===== config.mk =====
export PLATFORM = ihp-sg13g2
export DESIGN_NAME = tally_announcer
export DESIGN_NICKNAME = d
export VERILOG_FILES = /design/src/rtl/evm_pkg.sv /design/src/rtl/seg7_hex_decoder.sv /design/src/rtl/tally_announcer.sv
export SDC_FILE = /design/constraint.sdc
export NUM_CORES = 1
export LEC_CHECK = 0
export ABC_AREA = 1
export BUFFER_PORTS_ARGS = -buffer_cell sg13g2_buf_2
export CAP_MARGIN = 0
export CORE_MARGIN = 20
export CORE_UTILIZATION = 58
export DETAILED_ROUTE_END_ITERATION = 10
export PLACE_DENSITY = 0.87
export SYNTH_ARGS = -nofsm -noshare
export SYNTH_HDL_FRONTEND = slang
export SYNTH_SLANG_ARGS = --single-unit

===== constraint.sdc =====
create_clock -name clk -period 2.4 [get_ports clk]
set_input_delay 0.48 -clock clk [delete_from_list [all_inputs] [get_ports clk]]
set_output_delay 0.48 -clock clk [all_outputs]
set_load 0.03 [all_outputs]

===== src/rtl/evm_pkg.sv =====
// Shared types and constants for the voting-machine read-out path.
package evm_pkg;

  localparam int unsigned NUM_CAND  = 4;
  localparam logic [6:0]  SEG_BLANK = 7'h00;
  localparam logic [6:0]  SEG_DASH  = 7'h40;

  typedef enum logic [1:0] {
    IDLE,
    SCAN,
    SHOW,
    WIN
  } ann_state_t;

  typedef enum logic [1:0] {
    DISP_BLANK,
    DISP_HEX,
    DISP_DASH
  } disp_t;

endpackage


===== src/rtl/seg7_hex_decoder.sv =====
// Hex nibble to seven-segment pattern, segments {g,f,e,d,c,b,a}, active-high.
module seg7_hex_decoder (
  input  logic [3:0] value,
  output logic [6:0] seg_c
);

  always_comb begin
    seg_c = 7'h00;
    case (value)
      4'h0: seg_c = 7'h3F;
      4'h1: seg_c = 7'h06;
      4'h2: seg_c = 7'h5B;
      4'h3: seg_c = 7'h4F;
      4'h4: seg_c = 7'h66;
      4'h5: seg_c = 7'h6D;
      4'h6: seg_c = 7'h7D;
      4'h7: seg_c = 7'h07;
      4'h8: seg_c = 7'h7F;
      4'h9: seg_c = 7'h6F;
      4'hA: seg_c = 7'h77;
      4'hB: seg_c = 7'h7C;
      4'hC: seg_c = 7'h39;
      4'hD: seg_c = 7'h5E;
      4'hE: seg_c = 7'h79;
      4'hF: seg_c = 7'h71;
      default: seg_c = 7'h00;
    endcase
  end

endmodule


===== src/rtl/tally_announcer.sv =====
// Snapshots four tallies, finds the winner (flagging ties) and steps a timed
// announcement across two seven-segment digits.
module tally_announcer
  import evm_pkg::*;
#(
  parameter int unsigned DWELL_TICKS = 4,
  parameter int unsigned CNT_W       = 4
) (
  input  logic             clk,
  input  logic             rst_n,
  input  logic             tick,
  input  logic             start,
  input  logic             clear,
  input  logic [CNT_W-1:0] res1,
  input  logic [CNT_W-1:0] res2,
  input  logic [CNT_W-1:0] res3,
  input  logic [CNT_W-1:0] res4,
  output logic             busy,
  output logic             done,
  output logic [2:0]       winner,
  output logic             tie,
  output logic [6:0]       cand_seg,
  output logic [6:0]       count_seg
);

  localparam int unsigned DW_W = $clog2(DWELL_TICKS + 1);

  ann_state_t       state, state_n;
  logic [CNT_W-1:0] snap   [NUM_CAND];
  logic [CNT_W-1:0] snap_n [NUM_CAND];
  logic [CNT_W-1:0] max_r, max_n;
  logic [2:0]       idx, idx_n;
  logic             tie_acc, tie_acc_n;
  logic [1:0]       step, step_n;
  logic [DW_W-1:0]  dwell, dwell_n;
  logic [2:0]       winner_n;
  logic             tie_n, busy_n, done_n;
  logic             take_c;
  disp_t            disp_c;
  logic [3:0]       cand_val_c, count_val_c;
  logic [6:0]       cand_dec_c, count_dec_c;
  logic [6:0]       cand_seg_n, count_seg_n;

  // State and output registers
  always_ff @(posedge clk or negedge rst_n) begin
    if (!rst_n) begin
      state     <= IDLE;
      for (int i = 0; i < int'(NUM_CAND); i++) snap[i] <= '0;
      max_r     <= '0;
      idx       <= '0;
      tie_acc   <= 1'b0;
      step      <= '0;
      dwell     <= '0;
      winner    <= '0;
      tie       <= 1'b0;
      busy      <= 1'b0;
      done      <= 1'b0;
      cand_seg  <= SEG_BLANK;
      count_seg <= SEG_BLANK;
    end else begin
      state     <= state_n;
      snap      <= snap_n;
      max_r     <= max_n;
      idx       <= idx_n;
      tie_acc   <= tie_acc_n;
      step      <= step_n;
      dwell     <= dwell_n;
      winner    <= winner_n;
      tie       <= tie_n;
      busy      <= busy_n;
      done      <= done_n;
      cand_seg  <= cand_seg_n;
      count_seg <= count_seg_n;
    end
  end

  assign take_c = start && !clear && (state == IDLE || state == WIN);

  // Next-state, scan comparison, dwell pacing and next display contents
  always_comb begin
    state_n     = state;
    snap_n      = snap;
    max_n       = max_r;
    idx_n       = idx;
    tie_acc_n   = tie_acc;
    step_n      = step;
    dwell_n     = dwell;
    winner_n    = winner;
    tie_n       = tie;
    busy_n      = busy;
    done_n      = done;
    disp_c      = DISP_BLANK;
    cand_val_c  = 4'h0;
    count_val_c = 4'h0;

    if (clear) begin
      state_n   = IDLE;
      max_n     = '0;
      idx_n     = '0;
      tie_acc_n = 1'b0;
      step_n    = '0;
      dwell_n   = '0;
      winner_n  = '0;
      tie_n     = 1'b0;
      busy_n    = 1'b0;
      done_n    = 1'b0;
    end else if (take_c) begin
      state_n   = SCAN;
      snap_n[0] = res1;
      snap_n[1] = res2;
      snap_n[2] = res3;
      snap_n[3] = res4;
      max_n     = '0;
      idx_n     = '0;
      tie_acc_n = 1'b0;
      step_n    = '0;
      dwell_n   = '0;
      winner_n  = '0;
      tie_n     = 1'b0;
      busy_n    = 1'b1;
      done_n    = 1'b0;
    end else begin
      case (state)
        SCAN: begin
          if (snap[step] > max_r) begin
            max_n     = snap[step];
            idx_n     = 3'(step) + 3'd1;
            tie_acc_n = 1'b0;
          end else if (snap[step] == max_r && max_r != '0) begin
            tie_acc_n = 1'b1;
          end
          if (step == 2'd3) begin
            state_n  = SHOW;
            step_n   = '0;
            dwell_n  = '0;
            tie_n    = tie_acc_n;
            winner_n = (tie_acc_n || max_n == '0) ? 3'd0 : idx_n;
          end else begin
            step_n = step + 2'd1;
          end
        end
        SHOW: begin
          if (tick) begin
            if (dwell == DW_W'(DWELL_TICKS - 1)) begin
              dwell_n = '0;
              if (step == 2'd3) begin
                state_n = WIN;
                busy_n  = 1'b0;
                done_n  = 1'b1;
              end else begin
                step_n = step + 2'd1;
              end
            end else begin
              dwell_n = dwell + DW_W'(1);
            end
          end
        end
        default: ;
      endcase
    end

    // Display follows the state being entered so the digits are registered
    case (state_n)
      SHOW: begin
        disp_c      = DISP_HEX;
        cand_val_c  = 4'(step_n) + 4'd1;
        count_val_c = 4'(snap_n[step_n]);
      end
      WIN: begin
        if (winner_n != 3'd0) begin
          disp_c      = DISP_HEX;
          cand_val_c  = 4'(winner_n);
          count_val_c = 4'(max_n);
        end else begin
          disp_c = DISP_DASH;
        end
      end
      default: disp_c = DISP_BLANK;
    endcase
  end

  seg7_hex_decoder u_cand_dec (
    .value (cand_val_c),
    .seg_c (cand_dec_c)
  );

  seg7_hex_decoder u_count_dec (
    .value (count_val_c),
    .seg_c (count_dec_c)
  );

  assign cand_seg_n  = (disp_c == DISP_HEX)  ? cand_dec_c  :
                       (disp_c == DISP_DASH) ? SEG_DASH    : SEG_BLANK;
  assign count_seg_n = (disp_c == DISP_HEX)  ? count_dec_c :
                       (disp_c == DISP_DASH) ? SEG_DASH    : SEG_BLANK;

endmodule


==> results.toml <==
[grt]
grt_pass1_vias = 2607
grt_pass1_wl_um = 15900
antenna_found_initial = 0
grt_max_degree = 9
overflow = 0
track_usage_pct = 7.67

[pwr]
ir_drop_v = 0.00269
clkPwrFrac_pct = 17.7
power_frac_seq_pct = 68.2
comb_power_share_pct = 14.1
power-per-cell-area_nw_per_um2 = 302
intPower_w = 0.00147
p_leak_nw = 199
switching_share_pct = 19.4
p_switching_w = 0.000355

[cells_and_area]
n_antenna_cell = 0
layout_commonest_cell = "inv_1"
finalInstanceArea_um2 = 6050
fin_util_pct = 69.9
drive_gt1_share_pct = 24.8
syn_to_final_growth_pct = 13.5
final_cell_mix = "inv_1 (50), dfrbpq_1 (49), nand2_1 (48), buf_2 (40), nor2_1 (36)"
fin_nets = 465

[floorplanning]
coreArea_um2 = 8670
taps = 0
dieArea_um2 = 18500
std_cell_rows = 24
die_h_um = 136
start_util_pct = 61.5
dieWidth_um = 136
io_pins = 41

[routing]
dr.pass1.iters = 4
routedWlPerCell_um = 23.1
route.metal3.wl_um = 4220
wl_metal2_um = 5750
ant_nets = 0
drc_errors = 0
route.metal4.wl_um = 351
drt-vias-per-instance = 6.10
top_layer_used = "Metal4"
vias = 2726
drtIter0Drc = 162
wl_um = 10300

[yosys]
synthCells = 368
avgSynthCellArea_um2 = 14.5
yosysWarnings = 1
yosysSeqAreaShare_pct = 46.9
ys_types = 28
synth_area_um2 = 5330
syn_nets = 389
ys_ff_latch = 51

[clock_tree]
cts-root-buf = "buf_4"
cts.sinks = 51
clk_pin_slew_ns = 0.05
htreeDepth = 3
cts_hold_buf = 0
cts_tree = "done"
clk_latency_ns = 0.23
numCtsBuffers = 9
clockBufferDepth = 2

[timing]
tns_ns = 0
maxSlewHeadroom_pct = 88.9
period_needed_ns = 2.32
skew_ns = 0.00795
fanout_violations = 0
worstMarginPinSlew_ns = 0.278
setup_viol = 0
hold_viol_final = 0
clock.fmax_mhz = 432
slew_viol_final = 0
finalCritPeriodShare_pct = 96.5

[setup_path]
critPathMaxFanout = 7
rrSetupSlack_ns = 0.08
slowest_stage = "dfrbpq_2"
critPathKind = "register to register"
path_common_cell = "nand2_2"
worstPathRequired_ns = 2.50
critPathMaxStageDelay_ns = 0.21
critical_path.endpoint_type = "register"
startpoint_type = "register"
cp.arrival_ns = 2.42

[placement]
dpl.hpwl_um = 8210
post_dp_cell_area_um2 = 5740
gp_congestion = 0.507
portBuffers = 40

[min_path]
hp-class = "register to register"

[run]
drv_cap = 0

[run_status]
status = "finished, final reports clean"
flip-flops by register name, summed over array words and instances (netlist names):
| signal | count |
|---|---|
| step | 2 |
| tie | 1 |
| max_r | 4 |
| done | 1 |
| state | 2 |
| idx | 3 |
| count_seg | 7 |
| dwell | 3 |
| winner | 3 |
| cand_seg | 7 |
| tie_acc | 1 |
| snap | 16 |
| busy | 1 |
synthesized netlist by cell type:
cell      count  area, µm²
xnor2_1       2       29.0
nor2b_2       8        102
a21oi_1      22        200
a21o_1        7       88.9
buf_8         1       23.6
nor4_1        1       10.9
a22oi_1       8       86.8
inv_4         1       10.9
buf_1         3       21.8
inv_2         1       7.26
dfrbpq_1     51       2500
a21oi_2       3       43.5
mux2_1        8        145
nand3_1      23        209
and2_1        2       18.1
o21ai_1      26        236
inv_1        45        245
buf_16        1       45.4
buf_4         1       14.5
nor2_2        8       87.1
nand2_1      54        392
nor2_1       39        283
nand2b_1     11       99.8
nand3b_1      2       25.4
nor3_1        7       63.5
nand2_2      23        250
nand2b_2      1       14.5
nor2b_1       9       81.6
worst max-delay path: cells and delay by family, from the launching register on:
kind                   cells  cell delay (ns)
AND/OR/NAND/NOR           20             1.52
AO/OA/AOI/OAI              1             0.10
buffers and inverters      4             0.37
flip-flops                 1             0.21
through the flow:
stage               setup WS [ns]  std cells  total power [W]  hold slack, ns
floorplan                   0.458        368          0.00143           0.258
finish                     0.0847        447          0.00183           0.282
global route              -0.0574        447          0.00189           0.291
CTS                        0.0313        437          0.00182           0.287
global placement            0.109        422          0.00149           0.268
detailed placement        -0.0471        422          0.00150           0.272
power by group through the flow:
stage               Clock [W]  Sequential [W]  Combinational, W
finish               0.000324         0.00125          0.000257
global route         0.000360         0.00125          0.000283
CTS                  0.000331         0.00125          0.000247
detailed placement          0         0.00126          0.000237
global placement            0         0.00126          0.000230
floorplan                   0         0.00125          0.000182
final timing paths:
kind                           from           end  cells past startpoint
max                         step[1]  count_seg[1]                     25
min                        dwell[2]      dwell[2]                      1
max reg2reg                 step[1]  count_seg[1]                     25
min reg2reg                dwell[2]      dwell[2]                      1
max in group asynchronous     rst_n       snap[2]                      3
min in group asynchronous     rst_n   cand_seg[1]                      1
cell type report:
cell class | instances | area, µm²
inverter | 47 | 263
timing repair buffer | 71 | 611
clock buffer | 9 | 131
clock inverter | 5 | 27.2
multi-input combinational | 264 | 2520
fill | 412 | 2610
sequential | 51 | 2500
cells by family after synthesis:
kind of cell | Yosys count | share of synthesized area [%]
simple gates | 188 | 30.7
mux | 8 | 2.72
flops | 51 | 46.9
compound gates | 66 | 12.3
buf+inv | 53 | 6.91
xor+xnor | 2 | 0.544
layer usage:
| layer | vias to the layer above | global-route usage, % |
|---|---|---|
| Metal4 | 0 | 0 |
| Metal2 | 1261 | 20.1 |
| Metal1 | 1387 | - |
| Metal3 | 78 | 11.6 |
| Metal5 | - | 0 |
what timing repair did:
item | 4_1_cts | 5_1_grt
endpoints found under the hold margin | 0 | 0
endpoints found under the setup margin | 5 | 12
pin swaps | 0 | 9
setup buffers | 1 | 10
gates resized for setup | 0 | 17
gates cloned | 0 | 0
(Power assumes the default switching activity.)
